<file path="src/rtl/multi_phase_traffic_controller.sv">
// Actuated round-robin traffic controller: NUM_PHASES exclusive phases with min/max
// green, yellow, all-red clearance, latched pedestrian WALK and a night-flash mode.
module multi_phase_traffic_controller #(
    parameter int NUM_PHASES = 2,
    parameter int CLK_DIV    = 50,
    parameter int GREEN_MIN  = 5,
    parameter int GREEN_MAX  = 10,
    parameter int YELLOW_T   = 3,
    parameter int ALLRED_T   = 1,
    parameter int WALK_T     = 4
) (
    input  logic                          clk,
    input  logic                          rst,
    input  logic [NUM_PHASES-1:0]         veh_req,
    input  logic [NUM_PHASES-1:0]         ped_req,
    input  logic                          flash_en,
    output logic [NUM_PHASES-1:0]         green,
    output logic [NUM_PHASES-1:0]         yellow,
    output logic [NUM_PHASES-1:0]         red,
    output logic [NUM_PHASES-1:0]         walk,
    output logic [$clog2(NUM_PHASES)-1:0] phase,
    output logic                          tick
);
    localparam int PW    = $clog2(NUM_PHASES);
    localparam int DW    = $clog2(CLK_DIV);
    // Timer must be able to reach the longest state duration, whichever it is.
    localparam int T_A   = (GREEN_MAX > YELLOW_T) ? GREEN_MAX : YELLOW_T;
    localparam int T_SAT = (T_A > ALLRED_T) ? T_A : ALLRED_T;
    localparam int TW    = $clog2(T_SAT + 1);

    typedef enum logic [1:0] {S_ALL_RED, S_GREEN, S_YELLOW, S_FLASH} state_t;

    state_t                r_state, w_nstate;
    logic [PW-1:0]         r_phase, w_nphase, w_adv;
    logic [TW-1:0]         r_timer, w_ntimer;
    logic [DW-1:0]         r_div;
    logic                  r_tick;
    logic                  r_first, w_nfirst;
    logic                  r_walk_srv, w_nwalk_srv;
    logic                  r_blink, w_nblink;
    logic [NUM_PHASES-1:0] r_ped_pend, w_clr;
    logic [NUM_PHASES-1:0] r_green, r_yellow, r_red, r_walk;
    logic [NUM_PHASES-1:0] w_onehot, w_g, w_y, w_r, w_w;
    logic                  w_demand_other;

    always_ff @(posedge clk or posedge rst) begin
        if (rst) begin
            r_div  <= '0;
            r_tick <= 1'b0;
        end else if (r_div == DW'(CLK_DIV - 1)) begin
            r_div  <= '0;
            r_tick <= 1'b1;
        end else begin
            r_div  <= r_div + 1'b1;
            r_tick <= 1'b0;
        end
    end

    always_comb begin
        w_demand_other = 1'b0;
        for (int i = 0; i < NUM_PHASES; i++)
            if (PW'(i) != r_phase) w_demand_other = w_demand_other | veh_req[i] | r_ped_pend[i];
    end

    assign w_adv = (r_phase == PW'(NUM_PHASES - 1)) ? '0 : r_phase + 1'b1;

    always_comb begin
        w_nstate    = r_state;
        w_nphase    = r_phase;
        w_ntimer    = r_timer;
        w_nfirst    = r_first;
        w_nwalk_srv = r_walk_srv;
        w_nblink    = r_blink;
        w_clr       = '0;
        if (r_tick) begin
            w_ntimer = (r_timer == TW'(T_SAT - 1)) ? r_timer : r_timer + 1'b1;
            if (flash_en && r_state != S_FLASH) begin
                w_nstate = S_FLASH;
                w_nblink = 1'b0;
            end else begin
                case (r_state)
                    S_ALL_RED:
                        if (r_timer >= TW'(ALLRED_T - 1)) begin
                            w_nstate        = S_GREEN;
                            w_nphase        = r_first ? '0 : w_adv;
                            w_nfirst        = 1'b0;
                            w_nwalk_srv     = r_ped_pend[w_nphase];
                            w_clr[w_nphase] = 1'b1;
                        end
                    // Gap-out at GREEN_MIN also covers max-out; without demand green rests.
                    S_GREEN:
                        if (r_timer >= TW'(GREEN_MIN - 1) && w_demand_other) w_nstate = S_YELLOW;
                    S_YELLOW:
                        if (r_timer >= TW'(YELLOW_T - 1)) w_nstate = S_ALL_RED;
                    default:
                        if (flash_en) begin
                            w_nblink = ~r_blink;
                        end else begin
                            w_nstate = S_ALL_RED;
                            w_nphase = '0;
                            w_nfirst = 1'b1;
                            w_nblink = 1'b0;
                        end
                endcase
            end
            if (w_nstate != r_state) w_ntimer = '0;
        end
    end

    // Lamps are decoded from next-state values so they switch on the same edge as the state.
    always_comb begin
        w_onehot           = '0;
        w_onehot[w_nphase] = 1'b1;
        w_g                = '0;
        w_y                = '0;
        w_r                = '1;
        w_w                = '0;
        case (w_nstate)
            S_GREEN: begin
                w_g = w_onehot;
                w_r = ~w_onehot;
                if (w_nwalk_srv && w_ntimer < TW'(WALK_T)) w_w = w_onehot;
            end
            S_YELLOW: begin
                w_y = w_onehot;
                w_r = ~w_onehot;
            end
            S_FLASH: begin
                w_y = {NUM_PHASES{w_nblink}};
                w_r = '0;
            end
            default: ;
        endcase
    end

    always_ff @(posedge clk or posedge rst) begin
        if (rst) begin
            r_state    <= S_ALL_RED;
            r_phase    <= '0;
            r_timer    <= '0;
            r_first    <= 1'b1;
            r_walk_srv <= 1'b0;
            r_blink    <= 1'b0;
            r_ped_pend <= '0;
            r_green    <= '0;
            r_yellow   <= '0;
            r_red      <= '1;
            r_walk     <= '0;
        end else begin
            r_state    <= w_nstate;
            r_phase    <= w_nphase;
            r_timer    <= w_ntimer;
            r_first    <= w_nfirst;
            r_walk_srv <= w_nwalk_srv;
            r_blink    <= w_nblink;
            r_ped_pend <= (r_ped_pend | ped_req) & ~w_clr;
            r_green    <= w_g;
            r_yellow   <= w_y;
            r_red      <= w_r;
            r_walk     <= w_w;
        end
    end

    assign green  = r_green;
    assign yellow = r_yellow;
    assign red    = r_red;
    assign walk   = r_walk;
    assign phase  = r_phase;
    assign tick   = r_tick;
endmodule

</file>
<file path="config.mk">
export PLATFORM = ihp-sg13g2
export DESIGN_NAME = multi_phase_traffic_controller
export DESIGN_NICKNAME = d
export VERILOG_FILES = /design/src/rtl/multi_phase_traffic_controller.sv
export SDC_FILE = /design/constraint.sdc
export NUM_CORES = 1
export LEC_CHECK = 0
export BUFFER_PORTS_ARGS = -buffer_cell sg13g2_buf_2
export CORE_AREA = 30 30 114 117
export DETAILED_ROUTE_END_ITERATION = 16
export DIE_AREA = 0 0 144 147
export PLACE_DENSITY = 0.59
export SLEW_MARGIN = 20
export SYNTH_ARGS = -nofsm -noshare
export SYNTH_HDL_FRONTEND = slang
export SYNTH_SLANG_ARGS = --single-unit
</file>
<file path="constraint.sdc">
create_clock -name clk -period 3 [get_ports clk]
set_input_delay 0.45 -clock clk [delete_from_list [all_inputs] [get_ports clk]]
set_output_delay 0.45 -clock clk [all_outputs]
set_load 0.005 [all_outputs]
</file>
## Yosys cells after proc, flatten, opt, wreduce, memory -nomap -nowiden

Cells that the tools add are included.

- Bits in registers: 27
- Input port bits: 7
- Output and inout bits: 10

- Add/subtract/negate cells: 3
- Order comparisons: 7
- Eq/ne operators: 10
- Muxes and demuxes: 43
- Bitwise operators: 10
- Reductions and logical operators: 10

Operators with widths:

| cell | number |
|---|---|
| $mux 2 | 12 |
| $mux 1 | 20 |
| $mux 4 | 3 |
| $pmux 2 s2 | 2 |
| $add 6x1->6 const B | 1 |
| $eq 2x2->1 const B | 3 |
| $eq 6x6->1 const B | 1 |
| $mux 6 | 1 |
| $pmux 2 s3 | 1 |
| $logic_and 1x1->1 | 5 |
| $add 4x1->4 const B | 1 |
| $eq 2x1->1 const B | 2 |
| $eq 4x4->1 const B | 1 |
| $ge 4x2->1 const B | 1 |
| $ge 4x3->1 const B | 1 |
| $lt 1x2->1 const B | 2 |
| $lt 4x3->1 const B | 1 |
| $not 2->2 | 2 |
| $pmux 1 s2 | 2 |
| $reduce_and 4->1 | 1 |
| $reduce_or 2->1 | 2 |
| $not 1->1 | 3 |
| $or 1x1->1 | 3 |
| $reduce_or 3->1 | 1 |
| other kinds (9) | 11 |

## Logic depth before layout (Yosys ltp)

Gate-level depths: netlist of run 1.

- Depth after elaboration: 17
- Depth in mapped cells: 7

## Least setup slack after synthesis of run 1

Ideal clock, no wire load.

- Path kind: input to register
- Start: in veh_req[0]
- End: reg r_yellow[0] (netlist: yellow[0])
- Arrival: 1,117 ps
- Setup slack: 1,760 ps
- Stages: 7
- Path buffers: 1
- Path through: nor2_1 > a221oi_1 > a21oi_1 > o21ai_1 > buf_4 > o21ai_1 > a21oi_1

- Longest elaborated chain between the ends: 13
- Elaborated cells on any way between the ends: 14
- Classes of those cells: 2 x eq/ne; 8 x mux; 3 x bitwise; 1 x reduce/logical

RTL lines:

| what | line | source |
|---|---|---|
| from (decl) | 14 | `input logic [NUM_PHASES-1:0] veh_req,` |
| $or 1x1->1 (*) | 62 | `if (PW'(i) != r_phase) w_demand_other = w_demand_other \| veh_req[i] \| r_ped_pend[i];` |
| $mux 1 (*) | 62 |  |
| $or 1x1->1 (2 in series) | 62 |  |
| $mux 1 (*) | 62 |  |
| $logic_and 1x1->1 (*) | 92 | `if (r_timer >= TW'(GREEN_MIN - 1) && w_demand_other) w_nstate = S_YELLOW;` |
| $mux 2 (*) | 92 |  |
| $pmux 2 s3 (*) | 81 | `case (r_state)` |
| $mux 2 (*) | 77 | `if (flash_en && r_state != S_FLASH) begin` |
| $mux 2 (*) (2 in series) | 75 | `if (r_tick) begin` |
| $eq 2x2->1 | 118 | `case (w_nstate)` |
| $pmux 2 s2 (*) | 118 |  |
| net w_y[0] | 43 | `logic [NUM_PHASES-1:0] w_onehot, w_g, w_y, w_r, w_w;` |
| to (signal assigned) | 158 | `r_yellow <= w_y;` |
| to (decl) | 42 | `logic [NUM_PHASES-1:0] r_green, r_yellow, r_red, r_walk;` |

Mark *: on every way through the listed nets, which the timed path passes. The rest lies on a longest branch. The select of a mux whose other input is x is not followed.
A chain may end at the register's enable or synchronous reset.

## Final worst setup path of run 1

- Start: in flash_en
- End: reg r_walk[1] (netlist: walk[1])

- Longest elaborated chain between the ends: 11
- Elaborated cells on any way between the ends: 25
- Classes of those cells: 3 x order compare; 2 x eq/ne; 17 x mux; 3 x reduce/logical

RTL lines:

| what | line | source |
|---|---|---|
| from (decl) | 16 | `input logic flash_en,` |
| $mux 2 | 96 | `if (flash_en) begin` |
| $pmux 2 s3 | 81 |  |
| $mux 2 | 77 |  |
| $mux 2 | 75 |  |
| $ne 2x2->1 | 106 | `if (w_nstate != r_state) w_ntimer = '0;` |
| $mux 4 | 106 |  |
| $mux 4 | 75 |  |
| $lt 4x3->1 | 122 | `if (w_nwalk_srv && w_ntimer < TW'(WALK_T)) w_w = w_onehot;` |
| $logic_and 1x1->1 | 122 |  |
| $mux 2 | 122 |  |
| $mux 2 (*) | 118 |  |
| net w_w[1] | 43 |  |
| to (signal assigned) | 160 | `r_walk <= w_w;` |
| to (decl) | 42 |  |

Marked as above.

==> metrics.yaml, run 1 <==
worst_setup_path:
  critPathTopFamily: "simple AND/OR/NAND/NOR gates"
  endpoint_kind: "flip-flop"
  cp_slowest_cell: "o21ai_1"
  worstPathRequired_ns: 3.05
  path_class: "in -> reg"
  cp.depth: 7
  ff2ff_path_depth: 7
  path_cells: "buf_2 > nand2b_2 > nor2_2 > a22oi_1 > o21ai_1 > inv_1 > nor4_1"
  crit_arrival_ns: 1.46
  path_max_fanout: 8
  worstSetupStartpointType: "input pin"
  crit_buf_inv: 2
  slowest_delay_ns: 0.32
run:
  drv_cap: 0
final_layout:
  final_nets: 165
  drive_gt1_share_pct: 20.4
  area_growth_pct: 8.77
  diodes: 0
power_and_ir_drop:
  ir_drop_v: 0.00173
  power.density_nw_per_um2: 237
  p_leak_nw: 285
global_routing:
  overflow: 0
  grt_pass1_vias: 999
  grt.total_usage_pct: 2.56
  grt_pass1_wl_um: 6170
  grt_start_max_net_pins: 9
  antenna_found_initial: 0
clock_network:
  clock-sinks: 27
  cts_tree: "done"
  worstSkewPairLatency_ns: 0.19
  postCtsSetupBuffers: 0
  clockRootBuffer: "buf_4"
  ctsResizeCount: 0
  h-tree-depth: 2
  hold_buffers: 0
  cts_buffers: 5
  cts_max_path_buffers: 2
  clk_pin_slew_worst_paths_ns: 0.05
detailed_routing:
  wl_metal3_um: 1620
  vias: 980
  wl_per_cell_um: 24.8
  dr.first_iter.drc_count: 37
  ant_nets: 0
  wl_um: 3890
  route.metal4.wl_um: 65
  drt_drc_violations_left: 0
  viasPerCell: 6.24
  drt-metal2-wl_um: 2210
  drtPass1Iterations: 4
placement:
  hpwlAfterDp_um: 2990
  dp_slack_ns: 1.38
  io_buffer_count: 16
  routabilityCongestion: 0.491
die:
  initial_core_util_pct: 34.3
  die_y_um: 147
  die_w_um: 144
  well_tap_count: 0
  dieArea_um2: 21200
  coreArea_um2: 6950
  io_pins: 17
  num_rows: 22
timing:
  final-hold-violation-count: 0
  drv_fanout: 0
  relSlewSlack_pct: 85.5
  fin_crit_ns: 1.42
  fin_skew_ns: 0.00501
  setup_viol: 0
  worstMarginPinSlew_ns: 0.364
  tns_ns: 0
  max_freq_mhz: 706
  fin_crit_sh_pct: 47.2
  hold_slack_ns: 0.312
  slew_viol_final: 0
  rsz0062_at_grt: "false"
  setup_ws_ns: 1.58
logic_synthesis:
  syn_area_um2: 2380
  yosys.cell_count.top_type: "dfrbpq_1"
  ys_seq_area_share_pct: 55.6
  syn_area_per_cell_um2: 17.9
  ys_types: 30
  synthTopCellsByArea: "dfrbpq_1, o21ai_1, a21o_1, a21oi_1, nor2_1"
  post-synth-top-area-fraction_pct: 55.6
  synth.largest_area_cell: "dfrbpq_1"
  ys_ff_latch: 27
  synth_nets: 140
  yosysWarnings: 1
  synthFlopType: "dfrbpq_1"
  synth_top_cells_by_count: "dfrbpq_1, o21ai_1, inv_1"
  synthCells: 133
worst_hold_path:
  hold_path.class: "reg -> reg"
  hold_depth: 2
run_status:
  outcome: "finished, final reports clean"
==> worst paths after layout <==
check | from | endpoint | slack (ns)
worst min-delay path | r_div[5]$_DFF_PP0_ | r_div[5]$_DFF_PP0_ | 0.31
max in group asynchronous | rst | phase$_DFF_PP0_ | 1.89
min in group asynchronous | rst | r_state[1]$_DFF_PP0_ | 0.58
worst min register to register | r_div[5]$_DFF_PP0_ | r_div[5]$_DFF_PP0_ | 0.31
worst max register to register | r_timer[2]$_DFF_PP0_ | yellow[0]$_DFF_PP0_ | 1.67
worst max-delay path | flash_en | walk[1]$_DFF_PP0_ | 1.58
==> layout by cell type (no fill, tap or decap), drive strengths merged, types with 5 or more instances in the layout <==
cell and count:
buf 29, inv 14, a21oi 10, nor3 6, a21o 8, o21ai 16, dfrbpq 27, nand2 5
nor2 10
==> area by class of cell <==
cell class | instances | area (um2)
sequential | 27 | 1320
multi-input combinational | 87 | 905
inverter | 13 | 79.8
clock buffer | 5 | 72.6
clock inverter | 1 | 5.44
timing repair buffer | 24 | 203
fill | 436 | 4360
==> state kept, by name, summed over array words and instances (netlist names), 2 cells and up <==
register	count
yellow	2
r_state	2
walk	2
r_timer	4
green	2
r_ped_pend	2
red	2
r_div	6
==> power breakdown <==
part	total (mW)	switching, mW	internal [mW]
Clock	0.136	0.0731	0.0627
Sequential	0.467	0.000776	0.466
Combinational	0.0106	0.00658	0.00402
==> worst reg2reg max path: stages (launching register included) <==
cell	delay, ns
dfrbpq_1	0.26
inv_2	0.07
a221oi_1	0.23
a21oi_1	0.12
o21ai_1	0.13
buf_1	0.19
o21ai_1	0.12
a21oi_1	0.09
==> per-layer routing <==
metal / GRT usage, % / vias up / share of wire, %
Metal1: - / 535 / -
Metal2: 6.52 / 425 / 57
Metal3: 4.02 / 20 / 42
Metal4: 0 / 0 / 1.7
Metal5: 0 / - / 0
==> cell families (layout without fill, tap and decap cells) <==
family	count (synthesis)	in the layout	share of synthesized area, %
buf+inv	19	43	6.40
flops	27	27	55.6
compound gates	39	39	16.8
xor+xnor	3	3	1.83
mux	3	3	2.52
simple gates	42	42	16.8
==> metrics by stage <==
step	utilization [%]	power (mW)	cell area, um2	cells
final	37.3	0.613	2590	157
after global routing	37.3	0.630	2590	157
after CTS	37.3	0.619	2590	157
after detailed placement	36.2	0.483	2510	151
after global placement	36.2	0.483	2510	151
after floorplan	-	0.478	2380	133
No activity file was read; power rests on OpenSTA's default activity.
==> inputs of run 2 (changes only) <==
- clock period: 3 -> 1.4 ns (I/O delays scaled with it)
==> metrics.yaml, run 2 (synthesis gave the netlist of run 1 again) <==
run_status:
  outcome: "finished, final reports clean"  # unchanged
power_and_ir_drop:
  p_leak_nw: 281  # was 285 nW
  power.density_nw_per_um2: 499  # was 237 nW/um2
  ir_drop_v: 0.00345  # was 0.00173 V
worst_setup_path:
  critPathTopFamily: "compound AO/OA/AOI/OAI gates"  # was simple AND/OR/NAND/NOR gates
  r2r-end: "yellow[1]$_DFF_PP0_"  # was yellow[0]$_DFF_PP0_
  path_cells: "inv_4 > a221oi_1 > a21oi_1 > o21ai_1 > buf_2 > buf_1 > a21oi_1"  # was buf_2 > nand2b_2 > nor2_2 > a22oi_1 > o21ai_1 > inv_1 > nor4_1
  crit_arrival_ns: 1.28  # was 1.46 ns
  slowest_delay_ns: 0.26  # was 0.32 ns
  ff2ff_path_depth: 7  # unchanged
  worstPathRequired_ns: 1.48  # was 3.05 ns
  cp_slowest_cell: "dfrbpq_1"  # was o21ai_1
  worstSetupStartpointType: "flip-flop"  # was input pin
  reg2reg_slack_ns: 0.19  # was 1.67 ns
  endpoint_kind: "flip-flop"  # unchanged
  path_max_fanout: 5  # was 8
  crit_buf_inv: 3  # was 2
  path_class: "reg -> reg"  # was in -> reg
  reg2reg_from: "r_timer[3]$_DFF_PP0_"  # was r_timer[2]$_DFF_PP0_
  path_common_cell: "a21oi_1"
run:
  drv_cap: 0  # unchanged
final_layout:
  top_regs: "r_div: 6 flops, r_timer: 4 flops"  # unchanged
  area_growth_pct: 10.7  # was 8.77%
  final_cell_mix: "dfrbpq_1, buf_2, o21ai_1"  # was dfrbpq_1, o21ai_1, buf_2
  final_nets: 171  # was 165
  diodes: 0  # unchanged
  drive_gt1_share_pct: 20.2  # was 20.4%
  largest_reg_flops: 6  # unchanged
  utilization_pct: 37.9  # was 37.3%
  regMostFlops: "r_div"  # unchanged
  nFillCells: 448  # was 436
  final_common_cell: "dfrbpq_1"  # unchanged
global_routing:
  grt_pass1_vias: 980  # was 999
  grt_start_max_net_pins: 9  # unchanged
  overflow: 0  # unchanged
  antenna_found_initial: 0  # unchanged
  grt.total_usage_pct: 2.54  # was 2.56%
  grt_pass1_wl_um: 5970  # was 6170 um
die:
  well_tap_count: 0  # unchanged
  dieArea_um2: 21200  # unchanged
  coreArea_um2: 6950  # unchanged
  initial_core_util_pct: 34.3  # unchanged
  io_pins: 17  # unchanged
  num_rows: 22  # unchanged
  die_y_um: 147  # unchanged
  die_w_um: 144  # unchanged
clock_network:
  cts_max_path_buffers: 2  # unchanged
  ctsResizeCount: 0  # unchanged
  hold_buffers: 0  # unchanged
  clockRootBuffer: "buf_4"  # unchanged
  cts_tree: "done"  # unchanged
  cts_buffers: 5  # unchanged
  clk_pin_slew_worst_paths_ns: 0.05  # about the same
  clock-sinks: 27  # unchanged
  h-tree-depth: 2  # unchanged
  worstSkewPairLatency_ns: 0.19  # about the same
detailed_routing:
  wl_um: 3940  # was 3890 um
  drtPass1Iterations: 4  # unchanged
  vias: 1012  # was 980
  drt_drc_violations_left: 0  # unchanged
  viasPerCell: 6.21  # was 6.24
  ant_nets: 0  # unchanged
  dr.first_iter.drc_count: 24  # was 37
  wl_per_cell_um: 24.1  # was 24.8 um
placement:
  routabilityCongestion: 0.499  # was 0.491
  hpwlAfterDp_um: 3060  # was 2990 um
  io_buffer_count: 16  # unchanged
timing:
  max_freq_mhz: 828
  setup_viol: 0  # unchanged
  tns_ns: 0  # unchanged
  slew_viol_final: 0  # unchanged
  drv_fanout: 0  # unchanged
  fin_crit_sh_pct: 86.2
  relSlewSlack_pct: 90.6  # was 85.5%
  final-hold-violation-count: 0  # unchanged
  fin_crit_ns: 1.21
  worstMarginPinSlew_ns: 0.235  # was 0.364 ns
  fin_skew_ns: 0.00285  # was 0.00501 ns
  rsz0062_at_grt: "false"  # unchanged
worst_hold_path:
  whs_endpoint: "r_ped_pend[0]$_DFF_PP0_"  # was r_div[5]$_DFF_PP0_
  hp-start: "ped_req[0]"  # was r_div[5]$_DFF_PP0_
  hold_path.class: "in -> reg"  # was reg -> reg
  hold_depth: 3  # was 2
run 2: worst register-to-register path, stage by stage, from the launching register on:
cell and delay (ns):
dfrbpq_1 0.26, inv_4 0.05, a221oi_1 0.24, a21oi_1 0.12, o21ai_1 0.10, buf_2 0.12
buf_1 0.11, a21oi_1 0.08
run 2: routing by layer:
| layer | up-vias | wire length [um] | GRT usage (%) |
|---|---|---|---|
| Metal5 | - | 0 | 0 |
| Metal1 | 547 | - | - |
| Metal3 | 20 | 1630 | 3.94 |
| Metal2 | 445 | 2250 | 6.52 |
| Metal4 | 0 | 58 | 0 |
run 2: area by class of cell:
class	instances	area, um2	share of cell area, %
clock buffer	5	72.6	2.75
clock inverter	1	5.44	0.207
inverter	13	79.8	3.03
multi-input combinational	87	905	34.4
sequential	27	1320	50.2
timing repair buffer	30	249	9.44
run 2: how the worst max path moves through the flow:
stage / start / to / slack [ns] / cells past startpoint
after floorplan: r_timer[3]$_DFF_PP0_ / yellow[0]$_DFF_PP0_ / 0.36 / 7
after CTS: r_timer[3]$_DFF_PP0_ / yellow[1]$_DFF_PP0_ / 0.09 / 6
after global routing: r_timer[3]$_DFF_PP0_ / yellow[1]$_DFF_PP0_ / 0.07 / 7
after detailed placement: r_timer[3]$_DFF_PP0_ / yellow[1]$_DFF_PP0_ / 0.10 / 6
final: r_timer[3]$_DFF_PP0_ / yellow[1]$_DFF_PP0_ / 0.19 / 7
after global placement: r_timer[3]$_DFF_PP0_ / yellow[0]$_DFF_PP0_ / 0.14 / 6
run 2: where the power goes:
part / switching, mW / internal, mW
logic: 0.0156 / 0.00945
registers: 0.000449 / 0.998
clock network: 0.156 / 0.134
run 2: timing repair:
item                                   CTS  global route
endpoints found under the hold margin    0             0
setup buffers                            0             2
setup endpoints to repair                0             2
run 2: per-stage QoR:
| step | instance area [um2] | setup slack (ns) | total power [mW] | std cells | hold slack (ns) |
|---|---|---|---|---|---|
| 2_1_floorplan | 2380 | 0.363 | 1.02 | 133 | 0.270 |
| 3_3_place_gp | 2540 | 0.140 | 1.04 | 155 | 0.284 |
| 3_5_place_dp | 2540 | 0.104 | 1.04 | 155 | 0.297 |
| 4_1_cts | 2620 | 0.0864 | 1.33 | 161 | 0.186 |
| 5_1_grt | 2630 | 0.0664 | 1.35 | 163 | 0.178 |
| 6_report | 2630 | 0.193 | 1.31 | 163 | 0.196 |
==> inputs of run 3 (changes only) <==
==> constraint.sdc (replaced) <==
create_clock -name clk -period 1.53 [get_ports clk]
set_input_delay 0.153 -clock clk [delete_from_list [all_inputs] [get_ports clk]]
set_output_delay 0.153 -clock clk [all_outputs]
set_load 0.005 [all_outputs]
==> metrics.yaml, run 3 (synthesis gave the netlist of run 1 again) <==
worst_hold_path:
  hold_path.class: "in -> reg"  # unchanged
  hold_depth: 3  # unchanged
run_status:
  outcome: "finished, final reports clean"  # unchanged
final_layout:
  nFillCells: 451  # was 448
  drive_gt1_share_pct: 20.4  # was 20.2%
  final_nets: 165  # was 171
  final_cells: 157  # was 163
  area_growth_pct: 8.77  # was 10.7%
  multi_input_area_um2: 905  # unchanged
  final_common_cell: "dfrbpq_1"  # unchanged
  largest_reg_flops: 6  # unchanged
  regMostFlops: "r_div"  # unchanged
  diodes: 0  # unchanged
  top_regs: "r_div: 6 flops, r_timer: 4 flops"  # unchanged
  utilization_pct: 37.3  # was 37.9%
  seqCellArea_um2: 1320  # unchanged
  final_cell_mix: "dfrbpq_1, o21ai_1, buf_2"  # was dfrbpq_1, buf_2, o21ai_1
power_and_ir_drop:
  p_switching_mw: 0.163  # was 0.172 mW
  combinationalPowerShare_pct: 1.7  # was 1.9%
  internal_power_mw: 1.04  # was 1.14 mW
  p_leak_nw: 282  # was 281 nW
  p_total_mw: 1.21  # was 1.31 mW
  seq_power_share_pct: 75.8  # was 76.0%
  p_clk_share_pct: 22.5  # was 22.1%
  swShare_pct: 13.5  # was 13.1%
  power.density_nw_per_um2: 466  # was 499 nW/um2
  ir_drop_v: 0.00249  # was 0.00345 V
clock_network:
  ctsResizeCount: 0  # unchanged
  cts_tree: "done"  # unchanged
  clock-sinks: 27  # unchanged
  worstSkewPairLatency_ns: 0.20  # was 0.19 ns
  hold_buffers: 0  # unchanged
  postCtsSetupBuffers: 0  # unchanged
  clockRootBuffer: "buf_4"  # unchanged
  cts_max_path_buffers: 2  # unchanged
  clk_pin_slew_worst_paths_ns: 0.05  # about the same
  h-tree-depth: 2  # unchanged
  cts_buffers: 5  # unchanged
worst_setup_path:
  ff2ff_path_depth: 6  # was 7
  endpoint_kind: "flip-flop"  # unchanged
  worstSetupStartpointType: "flip-flop"  # unchanged
  path_common_cell: "a21oi_1"  # unchanged
  worstPathRequired_ns: 1.61  # was 1.48 ns
  cp_slowest_cell: "o21ai_1"  # was dfrbpq_1
  slowest_delay_ns: 0.29  # was 0.26 ns
  path_class: "reg -> reg"  # unchanged
  path_max_fanout: 7  # was 5
  path_cells: "inv_2 > a221oi_1 > a21oi_1 > o21ai_1 > buf_1 > a21oi_1"  # was inv_4 > a221oi_1 > a21oi_1 > o21ai_1 > buf_2 > buf_1 > a21oi_1
  crit_arrival_ns: 1.44  # was 1.28 ns
timing:
  worstMarginPinSlew_ns: 0.325  # was 0.235 ns
  relSlewSlack_pct: 87.0  # was 90.6%
  hold_slack_ns: 0.130  # was 0.196 ns
  drv_fanout: 0  # unchanged
  rsz0062_at_grt: "false"  # unchanged
  max_freq_mhz: 732  # was 828 MHz
  fin_skew_ns: 0.00639  # was 0.00285 ns
  fin_crit_ns: 1.37  # was 1.21 ns
  slew_viol_final: 0  # unchanged
  tns_ns: 0  # unchanged
  setup_viol: 0  # unchanged
  final-hold-violation-count: 0  # unchanged
  fin_crit_sh_pct: 89.2  # was 86.2%
placement:
  routabilityCongestion: 0.499  # about the same
  hpwlAfterDp_um: 3000  # was 3060 um
  io_buffer_count: 16  # unchanged
  placed_cells: 151  # was 155
global_routing:
  overflow: 0  # unchanged
  grt_pass1_vias: 952  # was 980
  grt_pass1_wl_um: 6000  # was 5970 um
  grt_start_max_net_pins: 9  # unchanged
  antenna_found_initial: 0  # unchanged
  grt.total_usage_pct: 2.56  # was 2.54%
detailed_routing:
  route.metal4.wl_um: 29  # was 58 um
  wl_per_cell_um: 24.7  # was 24.1 um
  viasPerCell: 6.11  # was 6.21
  drt_drc_violations_left: 0  # unchanged
  vias: 959  # was 1012
  ant_nets: 0  # unchanged
  wl_metal3_um: 1650  # was 1630 um
  dr.first_iter.drc_count: 16  # was 24
  drt-metal2-wl_um: 2200  # was 2250 um
  wl_um: 3880  # was 3940 um
  drtPass1Iterations: 4  # unchanged
die:
  coreArea_um2: 6950  # unchanged
  num_rows: 22  # unchanged
  well_tap_count: 0  # unchanged
  initial_core_util_pct: 34.3  # unchanged
  io_pins: 17  # unchanged
  dieArea_um2: 21200  # unchanged
  die_y_um: 147  # unchanged
  die_w_um: 144  # unchanged
run:
  drv_cap: 0  # unchanged
[run 3: changes by cell type in the layout (fill, tap and decap cells not counted), sizes merged]
| cell | change |
|---|---|
| buf | -6 |
[run 3: routing by layer]
metal	share of wire [%]	GRT usage, %	vias to the layer above
Metal2	57	6.44	418
Metal3	43	4.07	6
Metal4	0.75	0	0
Metal1	-	-	535
Metal5	0	0	-
[run 3: final cells by class]
cell class | instances | area share (%)
clock buffers | 5 | 2.80
multi-input cells | 87 | 35.0
repair buffers | 24 | 7.85
inverters | 13 | 3.08
clock inverters | 1 | 0.210
flip-flops and latches | 27 | 51.1
[run 3: worst max-delay path: cells and delay by family, from the launching register on]
kind,cells,cell delay [ns]
buf+inv,2,0.24
flops,1,0.26
compound gates,4,0.74
[run 3: power by group through the flow]
stage | sequential [mW] | combinational (mW) | clock, mW
after floorplan | 0.926 | 0.0105 | 0
after global placement | 0.927 | 0.0205 | 0
after detailed placement | 0.927 | 0.0212 | 0
after CTS | 0.914 | 0.0212 | 0.284
after global routing | 0.913 | 0.0227 | 0.309
final | 0.915 | 0.0208 | 0.272
[run 3: stage by stage]
step	worst slack [ns]	cell area, um2
2_1_floorplan	0.493	2380
3_3_place_gp	0.210	2510
3_5_place_dp	0.164	2510
4_1_cts	0.165	2590
5_1_grt	0.0162	2590
6_report	0.165	2590
[run 3: final timing paths]
kind / startpoint / endpoint / slack [ns]
max: r_timer[2]$_DFF_PP0_ / yellow[0]$_DFF_PP0_ / 0.16
min: ped_req[1] / r_ped_pend[1]$_DFF_PP0_ / 0.13
max reg2reg: r_timer[2]$_DFF_PP0_ / yellow[0]$_DFF_PP0_ / 0.16
min reg2reg: r_div[3]$_DFF_PP0_ / r_div[3]$_DFF_PP0_ / 0.31
max in group asynchronous: rst / r_state[1]$_DFF_PP0_ / 0.89
min in group asynchronous: rst / red[1]$_DFF_PP1_ / 0.34
